==> src/rtl/ahb_bus_matrix_pkg.sv <==
// Shared AHB bus-matrix definitions: HTRANS/HBURST encodings, output-port
// arbiter state type and the fixed-length burst beat lookup.
package ahb_bus_matrix_pkg;

    typedef enum logic [1:0] {
        HT_IDLE   = 2'b00,
        HT_BUSY   = 2'b01,
        HT_NONSEQ = 2'b10,
        HT_SEQ    = 2'b11
    } htrans_t;

    typedef enum logic [2:0] {
        HB_SINGLE = 3'b000,
        HB_INCR   = 3'b001,
        HB_WRAP4  = 3'b010,
        HB_INCR4  = 3'b011,
        HB_WRAP8  = 3'b100,
        HB_INCR8  = 3'b101,
        HB_WRAP16 = 3'b110,
        HB_INCR16 = 3'b111
    } hburst_t;

    typedef enum logic [1:0] {
        ST_NOPORT = 2'b00,
        ST_OWNED  = 2'b01,
        ST_BURST  = 2'b10,
        ST_LOCKED = 2'b11
    } arb_state_t;

    localparam int BEAT_CNT_W = 5;

    // Beats in a fixed-length burst; zero for SINGLE and undefined-length INCR.
    function automatic logic [BEAT_CNT_W-1:0] burst_beats(input hburst_t burst);
        case (burst)
            HB_WRAP4,  HB_INCR4:  burst_beats = 5'd4;
            HB_WRAP8,  HB_INCR8:  burst_beats = 5'd8;
            HB_WRAP16, HB_INCR16: burst_beats = 5'd16;
            default:              burst_beats = 5'd0;
        endcase
    endfunction

endpackage

==> src/rtl/ahb_bus_matrix_rr_pick.sv <==
// Combinational round-robin selector: first requester strictly after
// i_last_grant, wrapping modulo NUM_IN.
module ahb_bus_matrix_rr_pick #(
    parameter int NUM_IN = 3
) (
    input  logic [NUM_IN-1:0] i_req,
    input  logic [1:0]        i_last_grant,
    output logic [1:0]        o_index,
    output logic              o_valid
);

    logic       w_hi_found;
    logic       w_lo_found;
    logic       w_take_hi;
    logic       w_take_lo;
    logic [1:0] w_hi_idx;
    logic [1:0] w_lo_idx;

    // Lowest requester above last_grant wins; otherwise lowest at or below it.
    always_comb begin
        w_hi_found = 1'b0;
        w_lo_found = 1'b0;
        w_take_hi  = 1'b0;
        w_take_lo  = 1'b0;
        w_hi_idx   = 2'd0;
        w_lo_idx   = 2'd0;
        for (int i = 0; i < NUM_IN; i++) begin
            w_take_hi  = i_req[i] & (2'(i) >  i_last_grant) & ~w_hi_found;
            w_take_lo  = i_req[i] & (2'(i) <= i_last_grant) & ~w_lo_found;
            w_hi_idx   = w_take_hi ? 2'(i) : w_hi_idx;
            w_lo_idx   = w_take_lo ? 2'(i) : w_lo_idx;
            w_hi_found = w_hi_found | w_take_hi;
            w_lo_found = w_lo_found | w_take_lo;
        end
        o_index = w_hi_found ? w_hi_idx : w_lo_idx;
        o_valid = w_hi_found | w_lo_found;
    end

endmodule

==> src/rtl/ahb_bus_matrix_arbiter_rr.sv <==
// Round-robin arbiter for one AHB bus-matrix output port with lock and burst hold.
// Macro AHB_BM_ARB_BURST_HOLD_EN enables fixed-length burst hold (BURST state, beat counter).
module ahb_bus_matrix_arbiter_rr #(
    parameter int NUM_IN = 3
) (
    input  logic                  HCLK,
    input  logic                  HRESETn,
    input  logic [NUM_IN-1:0]     req_sel,
    input  logic [2*NUM_IN-1:0]   req_trans,
    input  logic [3*NUM_IN-1:0]   req_burst,
    input  logic [NUM_IN-1:0]     req_lock,
    input  logic                  HREADYM,
    output logic [1:0]            addr_in_port,
    output logic                  no_port,
    output logic [1:0]            data_in_port,
    output logic [NUM_IN-1:0]     active
);
    import ahb_bus_matrix_pkg::*;

    arb_state_t        r_state;
    arb_state_t        w_state_nx;
    logic [1:0]        r_addr_port;
    logic [1:0]        r_data_port;
    logic [1:0]        r_last_grant;
    logic              r_no_port;
    logic [NUM_IN-1:0] r_active;

    logic              w_own_sel;
    logic              w_own_lock;
    logic [1:0]        w_own_trans;
    logic              w_lock_req;
    logic              w_rearb;
    logic [1:0]        w_pick_idx;
    logic              w_pick_valid;
    logic [NUM_IN-1:0] w_pick_onehot;

`ifdef AHB_BM_ARB_BURST_HOLD_EN
    logic [2:0]            w_own_burst;
    logic [BEAT_CNT_W-1:0] w_beats;
    logic [BEAT_CNT_W-1:0] r_beat_cnt;
    logic [BEAT_CNT_W-1:0] w_beat_cnt_nx;
    assign w_beats = burst_beats(hburst_t'(w_own_burst));
`else
    logic w_unused_burst;
    assign w_unused_burst = ^req_burst;
`endif

    // Extract the current address-phase owner's request fields.
    always_comb begin
        w_own_sel   = 1'b0;
        w_own_lock  = 1'b0;
        w_own_trans = 2'b00;
`ifdef AHB_BM_ARB_BURST_HOLD_EN
        w_own_burst = 3'b000;
`endif
        for (int i = 0; i < NUM_IN; i++) begin
            w_own_sel   = w_own_sel   | ((r_addr_port == 2'(i)) & req_sel[i]);
            w_own_lock  = w_own_lock  | ((r_addr_port == 2'(i)) & req_lock[i]);
            w_own_trans = w_own_trans | ({2{r_addr_port == 2'(i)}} & req_trans[2*i +: 2]);
`ifdef AHB_BM_ARB_BURST_HOLD_EN
            w_own_burst = w_own_burst | ({3{r_addr_port == 2'(i)}} & req_burst[3*i +: 3]);
`endif
        end
    end

    assign w_lock_req = w_own_sel & w_own_lock & (w_own_trans != HT_IDLE);

    ahb_bus_matrix_rr_pick #(
        .NUM_IN (NUM_IN)
    ) u_rr_pick (
        .i_req        (req_sel),
        .i_last_grant (r_last_grant),
        .o_index      (w_pick_idx),
        .o_valid      (w_pick_valid)
    );

    // One-hot form of the candidate grant for the active flags.
    always_comb begin
        w_pick_onehot = {NUM_IN{1'b0}};
        for (int i = 0; i < NUM_IN; i++) begin
            w_pick_onehot[i] = (w_pick_idx == 2'(i));
        end
    end

    // Hold/release decision per state; a release re-runs round-robin selection.
    always_comb begin
        w_rearb    = 1'b0;
        w_state_nx = r_state;
`ifdef AHB_BM_ARB_BURST_HOLD_EN
        w_beat_cnt_nx = r_beat_cnt;
`endif
        case (r_state)
            ST_NOPORT: w_rearb = 1'b1;
            ST_LOCKED: begin
                if ((w_own_trans == HT_IDLE) && !w_own_lock) begin
                    w_rearb = 1'b1;
                end else begin
                    w_rearb = 1'b0;
                end
            end
            ST_OWNED: begin
                if (w_lock_req) begin
                    w_state_nx = ST_LOCKED;
                end else if (!w_own_sel) begin
                    w_rearb = 1'b1;
`ifdef AHB_BM_ARB_BURST_HOLD_EN
                end else if ((w_own_trans == HT_NONSEQ) && (w_beats != 5'd0)) begin
                    w_state_nx    = ST_BURST;
                    w_beat_cnt_nx = w_beats - 5'd1;
`endif
                end else if ((w_own_trans == HT_SEQ) || (w_own_trans == HT_BUSY)) begin
                    w_rearb = 1'b0;
                end else begin
                    w_rearb = 1'b1;
                end
            end
`ifdef AHB_BM_ARB_BURST_HOLD_EN
            ST_BURST: begin
                // Lock takes priority; a dropped select aborts the burst early.
                if (w_lock_req) begin
                    w_state_nx    = ST_LOCKED;
                    w_beat_cnt_nx = 5'd0;
                end else if (!w_own_sel) begin
                    w_rearb = 1'b1;
                end else if (w_own_trans == HT_BUSY) begin
                    w_rearb = 1'b0;
                end else if (r_beat_cnt == 5'd0) begin
                    w_rearb = 1'b1;
                end else if (w_own_trans == HT_SEQ) begin
                    w_beat_cnt_nx = r_beat_cnt - 5'd1;
                end else begin
                    w_rearb = 1'b0;
                end
            end
`endif
            default: w_rearb = 1'b1;
        endcase
        if (w_rearb) begin
            w_state_nx = w_pick_valid ? ST_OWNED : ST_NOPORT;
`ifdef AHB_BM_ARB_BURST_HOLD_EN
            w_beat_cnt_nx = 5'd0;
`endif
        end else begin
            w_state_nx = w_state_nx;
        end
    end

    // Arbitration state and registered grant outputs, advanced only when HREADYM is high.
    always_ff @(posedge HCLK or negedge HRESETn) begin
        if (!HRESETn) begin
            r_state      <= ST_NOPORT;
            r_addr_port  <= 2'd0;
            r_data_port  <= 2'd0;
            r_no_port    <= 1'b1;
            r_active     <= {NUM_IN{1'b0}};
            r_last_grant <= 2'(NUM_IN - 1);
`ifdef AHB_BM_ARB_BURST_HOLD_EN
            r_beat_cnt   <= 5'd0;
`endif
        end else if (HREADYM) begin
            r_state <= w_state_nx;
`ifdef AHB_BM_ARB_BURST_HOLD_EN
            r_beat_cnt <= w_beat_cnt_nx;
`endif
            if (!r_no_port) begin
                r_data_port <= r_addr_port;
            end
            if (w_rearb && w_pick_valid) begin
                r_addr_port  <= w_pick_idx;
                r_last_grant <= w_pick_idx;
                r_no_port    <= 1'b0;
                r_active     <= w_pick_onehot;
            end else if (w_rearb) begin
                r_no_port <= 1'b1;
                r_active  <= {NUM_IN{1'b0}};
            end
        end
    end

    assign addr_in_port = r_addr_port;
    assign no_port      = r_no_port;
    assign data_in_port = r_data_port;
    assign active       = r_active;

endmodule
==> config.mk <==
export PLATFORM = ihp-sg13g2
export DESIGN_NAME = ahb_bus_matrix_arbiter_rr
export DESIGN_NICKNAME = d
export VERILOG_FILES = /design/src/rtl/ahb_bus_matrix_pkg.sv /design/src/rtl/ahb_bus_matrix_rr_pick.sv /design/src/rtl/ahb_bus_matrix_arbiter_rr.sv
export SDC_FILE = /design/constraint.sdc
export NUM_CORES = 1
export LEC_CHECK = 0
export ABC_AREA = 1
export ABC_CLOCK_PERIOD_IN_PS = 1100
export BUFFER_PORTS_ARGS = -buffer_cell sg13g2_buf_1
export CORE_AREA = 18 18 81 84
export DETAILED_ROUTE_END_ITERATION = 8
export DIE_AREA = 0 0 99 102
export PLACE_DENSITY = 0.57
export SLEW_MARGIN = 10
export SYNTH_ARGS = -nofsm -noshare
export SYNTH_HDL_FRONTEND = slang
export SYNTH_SLANG_ARGS = --single-unit
export TNS_END_PERCENT = 1
==> constraint.sdc <==
create_clock -name HCLK -period 1.1 [get_ports HCLK]
set_clock_uncertainty 0.05 [all_clocks]
set_input_delay 0.275 -clock HCLK [delete_from_list [all_inputs] [get_ports HCLK]]
set_output_delay 0.275 -clock HCLK [all_outputs]
set_load 0.03 [all_outputs]
======== Word level (Yosys, flattened, before mapping) ========
Cells that the tools add are included.
word-level totals
  flip-flop bits (word level) ............. 12
  latch bits .............................. 0
  bits in writable memories ............... 0
  ROM bits ................................ 0
  input port bits ......................... 24
  output and inout port bits .............. 8
  logic and storage cells ................. 83
  memories ................................ 0
cells by class
  add/sub/neg operators ................... 0
  $mul .................................... 0
  divide/modulo/power cells ............... 0
  magnitude comparators ................... 4
  equal/unequal tests ..................... 8
  shifts and indexed selects .............. 0
  muxes and demuxes ....................... 18
  bitwise logic cells ..................... 32
  reduce and logical (&&, ||, !) cells .... 15
operator list
  cell                  count
  $and A1 B1 Y1         15
  $mux W2               6
  $mux W1               9
  $eq A2 B1 Y1 const B  4
  $eq A2 B2 Y1 const B  4
  $or A1 B1 Y1          8
  $reduce_bool A2 Y1    4
  $and A2 B2 Y2         3
  $logic_not A2 Y1      3
  $mux W3               2
  $reduce_and A2 Y1     3
  $not A1 Y1            4
  $or A2 B2 Y2          2
  $reduce_and A3 Y1     1
  $gt A1 B2 Y1 const A  1
  $gt A2 B2 Y1 const A  1
  $le A1 B2 Y1 const A  1
  $le A2 B2 Y1 const A  1
  $logic_and A1 B1 Y1   2
  $pmux W1 S2           1
  $logic_not A1 Y1      1
  $logic_or A1 B1 Y1    1

======== Longest topological paths before layout ========
Gate-level depths: netlist of the first run.
  depth after elaboration ................. 13
  gate-level depth with buffers ........... 11
  depth with buffers taken out ............ 11

======== Hierarchy ========
From an unflattened synthesis of the first run, not the netlist that was laid out.
unflattened totals
  cells, all modules ...................... 102
  area total of the unflattened synthesis .. 1293.7 µm²
modules (own cells, without submodules)
  module                     times used  cells an instance  area an instance (µm²)  sequential area each (µm²)
  ahb_bus_matrix_arbiter_rr  1           90                 1181.2                  538.9
  ahb_bus_matrix_rr_pick     1           12                 112.5                   0.0

======== Worst setup path after synthesis of the first run ========
No wires, ideal clock.
  path kind ............................... register to register
  start ................................... register r_addr_port[1], in the netlist addr_in_port[1]
  end ..................................... register r_addr_port[1], in the netlist addr_in_port[1]
  library setup time ...................... 121 ps
  data arrival time ....................... 994 ps
  data required time ...................... 929 ps
  setup slack ............................. -64 ps
  stages on the path, launching flop included .. 9
  path buffers ............................ 0
  clock period less this slack ............ 1164 ps
  cells stage by stage .................... dfrbpq_1 -> nor2_2 -> and2_1 -> nor3_1 -> a21oi_2 -> nand2_2 -> nand3_1 -> nand2_1 -> nand2_1
between the ends
  cells in the longest elaborated chain, start to end .. 12
  elaborated cells on any way between the ends .. 34
  classes of those cells .................. 4 x eq/ne; 5 x mux; 17 x bitwise; 8 x reduce/logical
ends and longest elaborated chain
  what                                                     RTL line                                                                                           source
  start, declared                                          ahb_bus_matrix_arbiter_rr.sv:22                                                                    logic [1:0] r_addr_port;
  start signal, assigned                                   ahb_bus_matrix_arbiter_rr.sv:169                                                                   r_addr_port <= w_pick_idx;
  $eq A2 B1 Y1 / $logic_not A2 Y1 (equally long branches)  ahb_bus_matrix_arbiter_rr.sv:57, ahb_bus_matrix_arbiter_rr.sv:58, ahb_bus_matrix_arbiter_rr.sv:59
  $and A2 B2 Y2                                            ahb_bus_matrix_arbiter_rr.sv:59                                                                    w_own_trans = w_own_trans | ({2{r_addr_port == 2'(i)}} & req_trans[2*i +: 2]);
  $or A2 B2 Y2 (2 in a row)                                ahb_bus_matrix_arbiter_rr.sv:59
  $eq A2 B2 Y1 / $eq A2 B1 Y1 (equally long branches)      ahb_bus_matrix_arbiter_rr.sv:111                                                                   end else if ((w_own_trans == HT_SEQ) || (w_own_trans == HT_BUSY)) begin
  $logic_or A1 B1 Y1                                       ahb_bus_matrix_arbiter_rr.sv:111
  $mux W1                                                  ahb_bus_matrix_arbiter_rr.sv:111
  $mux W1                                                  ahb_bus_matrix_arbiter_rr.sv:104                                                                   end else if (!w_own_sel) begin
  $mux W1                                                  ahb_bus_matrix_arbiter_rr.sv:102                                                                   if (w_lock_req) begin
  $pmux W1 S2 *                                            ahb_bus_matrix_arbiter_rr.sv:92                                                                    case (r_state)
  $logic_and A1 B1 Y1 *                                    ahb_bus_matrix_arbiter_rr.sv:168                                                                   if (w_rearb && w_pick_valid) begin
  $reduce_and A2 Y1 (no source line) *                     n/a
Mark *: on every way between the ends. The rest lies on a longest branch, timed or not.
A chain may end at the register's enable or synchronous reset.

======== Worst setup path after layout of the first run ========
  start ................................... register r_addr_port[1], in the netlist addr_in_port[1]
  end ..................................... register r_state[0]
between the ends
  cells in the longest elaborated chain, start to end .. 12
  elaborated cells on any way between the ends .. 36
  classes of those cells .................. 4 x eq/ne; 6 x mux; 17 x bitwise; 9 x reduce/logical
ends and longest elaborated chain
  what                                                     RTL line                                                                                           source
  $eq A2 B1 Y1 / $logic_not A2 Y1 (equally long branches)  ahb_bus_matrix_arbiter_rr.sv:57, ahb_bus_matrix_arbiter_rr.sv:58, ahb_bus_matrix_arbiter_rr.sv:59
  $and A2 B2 Y2                                            ahb_bus_matrix_arbiter_rr.sv:59
  $or A2 B2 Y2 (2 in a row)                                ahb_bus_matrix_arbiter_rr.sv:59
  $eq A2 B2 Y1 / $eq A2 B1 Y1 (equally long branches)      ahb_bus_matrix_arbiter_rr.sv:111
  $logic_or A1 B1 Y1                                       ahb_bus_matrix_arbiter_rr.sv:111
  $mux W1                                                  ahb_bus_matrix_arbiter_rr.sv:111
  $mux W1                                                  ahb_bus_matrix_arbiter_rr.sv:104
  $mux W1                                                  ahb_bus_matrix_arbiter_rr.sv:102
  $pmux W1 S2                                              ahb_bus_matrix_arbiter_rr.sv:92
  $reduce_bool A2 Y1 (no source line)                      n/a
  $reduce_and A3 Y1 (no source line)                       n/a
  end signal, assigned                                     ahb_bus_matrix_arbiter_rr.sv:161                                                                   r_state <= w_state_nx;
  end, declared                                            ahb_bus_matrix_arbiter_rr.sv:20                                                                    arb_state_t r_state;
Several ways; a longest one is shown, not always the timed one.

==> metrics.txt, run 1 <==
Worst Hold Path Cells=2; Die Area=~10000 µm²; worst hold path type=reg2reg; fin crit period=approximately 1.2 ns; Clk pwr share=between 7 and 8%; Overall Power=between 1.5 and 2 mW; Placed Instances=approximately 130; R2R depth=12; share of power burned in registers=about 44%; Metal3 wire len=981 µm; worst-margin pin slew=~0.18 ns; # Taps=0; Mapped Area=between 1000 and 1500 µm²; Final #Nets=170; Min-Delay Startpoint=data_in_port[1]; Net Switching=roughly 0.73 mW; reg-to-reg slack, setup=-0.09 ns; synthesized net count=about 120; Worst Slack Setup Final=-0.09188 ns; xor and xnor area share after synthesis=0%; Seq/Total Area, Yosys=a little over two fifths; Synth area leader=dfrbpq_1; Compound-Gate Fraction of Synth Area=under 10%; area growth from synthesis to layout=35.43%; slowest CP cell=dfrbpq_2; Gate power share=about 49%; top-area cell type share of the netlist area=a little over two fifths; Final setup viols=9; grt ovf=0; 1st-pass router iterations=4; Critical R2R Capture=r_state[0]; Worst Hold Endpoint=data_in_port[1]; post-synthesis mux area share=0%; Final Hold Violating Endpoints=0; Cell variety after synth=19; Via density=5.097; Residual DRC=0; status=finished, violations left; Worst path max stage delay=between 0.2 and 0.3 ns; Sink Count=11; IR drop worst, VDD=~6.4 mV; critical path fanouts, max=6; Skew-Pair Late Insertion Delay=between 0.15 and 0.2 ns; H-tree levels=1; non-filler cells, final=145; largest family of logic cells by synthesized area=simple AND/OR/NAND/NOR gates; CP Capture Type=flop; Overall Global Routing Usage=under 10%; Fill cells=275; global-route wire length before repair=~4700 µm; HPWL after DPL=2257 µm; initial antenna violation count=0; DRT antenna net count=0; CTS tree=done; Pins Over Slew Limit=0; P_int=between 1 and 1.5 mW; CTS clk-pin slew, worst paths=around 0.070 ns; yosys warns=1; WL Metal2=1735 µm; CP Launch Type=flop; Syn Area/Cell=between 10 and 15 µm²; FF-to-FF Start=addr_in_port[1]; PwrDens=1170 nW/µm²; Max Cap Viol=0; crit-path cells=buf_2 > nand3_1 > nand2_1 > nor2b_1 > nor2_2 > nand2_2 > nand2_2 > nand2_2 > buf_1 > buf_1 > nand3_1 > and2_1; DR iter-0 viols=73; Final GP Congestion=0.4726; root buffer selected by CTS=buf_2; WL Metal4=around 38 µm; share of layout cells above drive strength 1=around a fifth; Final Hold Slack=~0.25 ns; Routed WL=2762 µm; initial core utilization=just over 30%; Final Cycle Share=108.4%; Slew Limit Headroom=92.71%; CP Data Required Time=between 1 and 1.5 ns; Fmax=839.0 MHz; CTS max path bufs=2; Die Y-Extent=approximately 100 µm; Rows=17; Place WS=-0.1299 ns; Cells after Synth=95; Avg WL per Cell=approximately 19 µm; port bufs=22; commonest non-fill, non-tap cells in the layout=buf_1 (41), nand2_1 (22), nand3_1 (13), inv_1 (9), dfrbpq_1 (9); Die Span X=just under 100 µm; vias in the first global route=about 790; core area=between 4000 and 5000 µm²; Pleak=149.5 nW; total CTS buffers=3; most common cell after layout, fill and taps aside=buf_1; max-fanout violation count=0; simple-gate share of the synthesized area=a little over two fifths; violated checks=setup timing; DR vias=~740; largest net degree at the start of global routing=8; RSZ-0062 raised after global routing=true; ant diodes=0; IO Pins=32; Synth area leaders=dfrbpq_1 (43%), nand2_1 (15%), nand3_1 (9.5%); Net Sw Frac=a little under two fifths; Seq cells post-synth=11; CP dominant cell by count=nand2_2; Arr. time, crit path=around 1.2 ns; kind of critical path=reg2reg
==> power groups by stage <==
| stage | combinational (mW) | sequential, mW | clock [mW] |
|---|---|---|---|
| 2_1_floorplan | 0.451 | 0.946 | 0 |
| 3_3_place_gp | 0.788 | 0.864 | 0 |
| 3_5_place_dp | 0.804 | 0.870 | 0 |
| 4_1_cts | 0.933 | 0.861 | 0.143 |
| 5_1_grt | 1.08 | 0.875 | 0.159 |
| 6_report | 0.964 | 0.860 | 0.139 |
==> worst max-delay path by stage <==
| stage | endpoint | start | cells after the start |
|---|---|---|---|
| 5_1_grt | addr_in_port[0] | addr_in_port[0] | 10 |
| 3_3_place_gp | r_last_grant[1] | req_trans[4] | 9 |
| 6_report | r_state[0] | addr_in_port[1] | 12 |
| 2_1_floorplan | addr_in_port[0] | addr_in_port[0] | 8 |
| 4_1_cts | addr_in_port[1] | addr_in_port[0] | 10 |
| 3_5_place_dp | r_last_grant[1] | req_trans[4] | 9 |
==> worst max-delay path, delay by kind of cell, from the launching register on <==
| kind | cells | cell delay [ns] |
|---|---|---|
| and+or+nand+nor | 9 | 0.53 |
| DFF | 1 | 0.25 |
| buffers and inverters | 3 | 0.24 |
==> routing by layer <==
metal / GRT usage [%] / part of all wire [%] / vias to the layer above
Metal1: - / - / 419
Metal2: 11.19 / 63 / 310
Metal3: 5.909 / 36 / 8
Metal4: 0 / 1.4 / 2
Metal5: 0 / 0.22 / -
==> sequential cells by signal (all words and copies together) (netlist names) <==
signal	cells
addr_in_port	2
no_port	1
active	3
r_last_grant	1
r_state	2
data_in_port	2
==> synthesized netlist by cell type <==
cell type,count
inv_1,8
nand2b_1,1
o21ai_1,4
nor2_1,7
nand2_2,4
dfrbpq_1,11
nor2_2,1
inv_2,1
a21o_1,1
buf_1,1
nor2b_1,3
nand4_1,3
a21oi_2,2
nand3_1,13
nand2_1,26
nor3_1,2
a21oi_1,3
and2_1,3
inv_4,1
==> stage by stage <==
stage | area, µm² | utilization (%) | TNS (ns)
after floorplan | 1241 | - | 0
after global placement | 1520 | 37.92 | -0.5576
after detailed placement | 1520 | 37.92 | -0.8253
after CTS | 1657 | 41.31 | -0.4236
after global routing | 1678 | 41.86 | -1.761
final | 1678 | 41.86 | -0.5780
==> timing repair <==
item                       in CTS  in global routing
hold buffers                    0                  0
gates resized for setup        12                  4
pin swaps                       8                  6
setup endpoints to repair       9                  9
gates cloned                    0                  0
setup buffers                   7                  1
==> cell families after synthesis <==
| family | Yosys count |
|---|---|
| AND/OR/NAND/NOR | 63 |
| buffers and inverters | 11 |
| AO/OA/AOI/OAI | 10 |
| flip-flops | 11 |
==> layout make-up <==
class / count / area [µm²] / area share (%)
sequential: 11 / 542.5 / 32.32
clock inverter: 1 / 5.443 / 0.3243
multi-input combinational: 73 / 671.3 / 40.00
timing repair buffer: 47 / 366.5 / 21.84
inverter: 10 / 65.32 / 3.892
clock buffer: 3 / 27.22 / 1.622
No activity file was read; power rests on OpenSTA's default activity.
==> inputs of run 2 (changes only) <==
--- a/config.mk
+++ b/config.mk
@@ -5,13 +5,13 @@
 export SDC_FILE = /design/constraint.sdc
 export NUM_CORES = 1
 export LEC_CHECK = 0
-export ABC_AREA = 1
+export ABC_AREA = 0
 export ABC_CLOCK_PERIOD_IN_PS = 1100
 export BUFFER_PORTS_ARGS = -buffer_cell sg13g2_buf_1
 export CORE_AREA = 18 18 81 84
 export DETAILED_ROUTE_END_ITERATION = 8
 export DIE_AREA = 0 0 99 102
-export PLACE_DENSITY = 0.57
+export PLACE_DENSITY = 0.54
 export SLEW_MARGIN = 10
 export SYNTH_ARGS = -nofsm -noshare
 export SYNTH_HDL_FRONTEND = slang
==> metrics.txt, run 2 <==
status=finished, violations left; violated checks=setup timing; Final Hold Violating Endpoints=0 (unchanged); largest net degree at the start of global routing=8 (unchanged); Arr. time, crit path=1.26 ns (+0.07 ns); crit-path cells=mux2_1 > a22oi_1 > buf_1 > buf_1 > buf_1 > buf_1 > buf_1 > buf_1 > nand2_2 > a21oi_2 > nor2_1; Final Hold Slack=0.2446 ns (-0.002681 ns); Fin Setup TNS=-1.216 ns (-0.6380 ns); critical path fanouts, max=6 (unchanged); global-route wire length before repair=4017 µm (-14%); Rows=17 (unchanged); GRT Metal3 Usage=6.800% (+0.89 points); top-area cell type share of the netlist area=47.22% (+3.7 points); CP Data Required Time=1.10 ns (about the same); CP Launch Type=flop; Synth area leaders=dfrbpq_1 (47%), o21ai_1 (10%), a21oi_1 (4.8%); Skew-Pair Late Insertion Delay=0.16 ns (about the same); Die Y-Extent=102 µm (unchanged); PwrDens=1216 nW/µm² (+4.0%); Via density=5.303 (+4.1%); Final #Nets=147 (-14%); port bufs=22 (unchanged); area growth from synthesis to layout=31.16%; largest family of logic cells by synthesized area=compound AO/OA/AOI/OAI gates; Routed WL=2347 µm (-15%); CTS tree=done; grt ovf=0 (unchanged); DR iter-0 viols=22 (-70%); Slew Limit Headroom=92.70% (about the same); initial antenna violation count=0 (unchanged); Final Cycle Share=114.7% (+6.3 points); Worst Slack Setup Final=-0.1613 ns (-0.06943 ns); ant diodes=0 (unchanged); IR drop worst, VDD=6.805 mV (+6.3%); worst-margin pin slew=0.1831 ns (+0.0001824 ns); Pleak=162.0 nW (+8.4%); HPWL after DPL=1926 µm (-15%); RSZ-0062 raised after global routing=true; DR vias=647 (-12%); Avg WL per Cell=19.24 µm (+0.99%); Residual DRC=0 (unchanged); 1st-pass router iterations=4 (unchanged); most common cell after layout, fill and taps aside=buf_1; core area=4010 µm² (unchanged); Mapped Area=1141 µm² (-7.9%); Seq/Total Area, Yosys=47.22% (+3.7 points); CTS clk-pin slew, worst paths=0.06 ns (about the same); Worst path max stage delay=0.23 ns (-0.02 ns); Top FF cell, synth=dfrbpq_1; Sink Count=11 (unchanged); Syn Area/Cell=15.42 µm² (+18%); grt Metal4 use=0% (unchanged); Final setup viols=9 (unchanged); Cell variety after synth=17 (-2); Fill cells=269 (-2.2%); Seq cells post-synth=11 (unchanged); initial core utilization=28.46% (-2.4 points); CTS max path bufs=2 (unchanged); Fmax=792.8 MHz (-5.5%); Synth top cells by count=o21ai_1 (13), dfrbpq_1 (11), inv_1 (9); IO Pins=32 (unchanged); CP Capture Type=flop; vias in the first global route=712 (-10%); Pins Over Slew Limit=0 (unchanged); Final Util=37.33% (-4.5 points); slowest CP cell=dfrbpq_2; max reg flops=3 (unchanged); Most Used Layer, Global Route=Metal2; count leader, synth=o21ai_1; Cells after Synth=74 (-22%); CP dominant cell by count=buf_1; synthesized net count=98 (-18%); Die Area=10100 µm² (unchanged); xor and xnor area share after synthesis=0% (unchanged); kind of critical path=reg2reg; routing usage on Metal2=7.287% (-3.9 points); Compound-Gate Fraction of Synth Area=18.91% (+10 points); Overall Global Routing Usage=3.525% (-0.62 points); Die Span X=99 µm (unchanged); commonest non-fill, non-tap cells in the layout=buf_1 (44), o21ai_1 (13), inv_1 (10), dfrbpq_1 (10), nor2_1 (6); DRT antenna net count=0 (unchanged); max-fanout violation count=0 (unchanged); fin crit period=1.261 ns (+0.06943 ns); Final GP Congestion=0.4934 (+4.4%); simple-gate share of the synthesized area=16.54% (-26 points); yosys warns=1 (unchanged); post-synthesis mux area share=8.268% (+8.3 points); share of layout cells above drive strength 1=10.66% (-10 points); worst hold path type=reg2reg; Synth area leader=dfrbpq_1; total CTS buffers=3 (unchanged); H-tree levels=1 (unchanged); Max Cap Viol=0 (unchanged); root buffer selected by CTS=buf_2; # Taps=0 (unchanged)
==> run 2: cells by family after synthesis <==
group,after synthesis
AOI/OAI and AO/OA,23
and+or+nand+nor,23
buffers and inverters,12
DFF,11
muxes,5
==> run 2: final timing paths <==
kind | from | to | slack (ns) | cells after the start
setup / recovery | addr_in_port[1] | r_state[1] | -0.16 | 11
hold / removal | data_in_port[1] | data_in_port[1] | 0.24 | 2
setup reg to reg | addr_in_port[1] | r_state[1] | -0.16 | 11
hold reg to reg | data_in_port[1] | data_in_port[1] | 0.24 | 2
max in group asynchronous | HRESETn | addr_in_port[0] | 0.49 | 2
min in group asynchronous | HRESETn | active[2] | 0.31 | 1
==> run 2: per-stage QoR <==
step	instances	total power [mW]	worst slack (ns)	cell area (µm²)
2_1_floorplan	74	1.382	-0.2816	1143
3_3_place_gp	110	1.582	-0.2163	1375
3_5_place_dp	110	1.587	-0.2181	1375
4_1_cts	120	1.801	-0.1673	1473
5_1_grt	122	1.961	-0.3128	1497
6_report	122	1.821	-0.1613	1497
==> run 2: area by class of cell <==
class	count	area (µm²)	area share, %
Sequential cell	11	540.7	36.12
Timing Repair Buffer	47	361.1	24.12
Clock inverter	1	5.443	0.3636
Clock buffer	3	27.22	1.818
Multi-Input combinational cell	51	513.5	34.30
Inverter	9	48.99	3.273
==> run 2: repair_timing <==
item / CTS / global route
resized for setup: 4 / 2
endpoints found under the hold margin: 0 / 0
setup buffers: 6 / 2
pin swaps: 5 / 2
gates cloned: 0 / 0
setup endpoints to repair: 9 / 10
hold buffers: 0 / 0
==> run 2: per-layer routing <==
layer | routed length, µm | part of all wire (%)
Metal2 | 1096 | 47
Metal3 | 1248 | 53
Metal4 | 2 | 0.085
Metal5 | 0 | 0
==> run 2: worst max-delay path, delay by kind of cell (launching register included) <==
| family | cells | cell delay [ns] |
|---|---|---|
| muxes | 1 | 0.17 |
| AOI/OAI and AO/OA | 2 | 0.20 |
| buffers and inverters | 6 | 0.43 |
| DFF | 1 | 0.23 |
| and+or+nand+nor | 2 | 0.08 |
==> run 2: power breakdown <==
part | internal (mW) | switching, mW
clock | 0.0571 | 0.0774
sequential | 0.777 | 0.0711
combinational | 0.371 | 0.467
total | 1.21 | 0.616
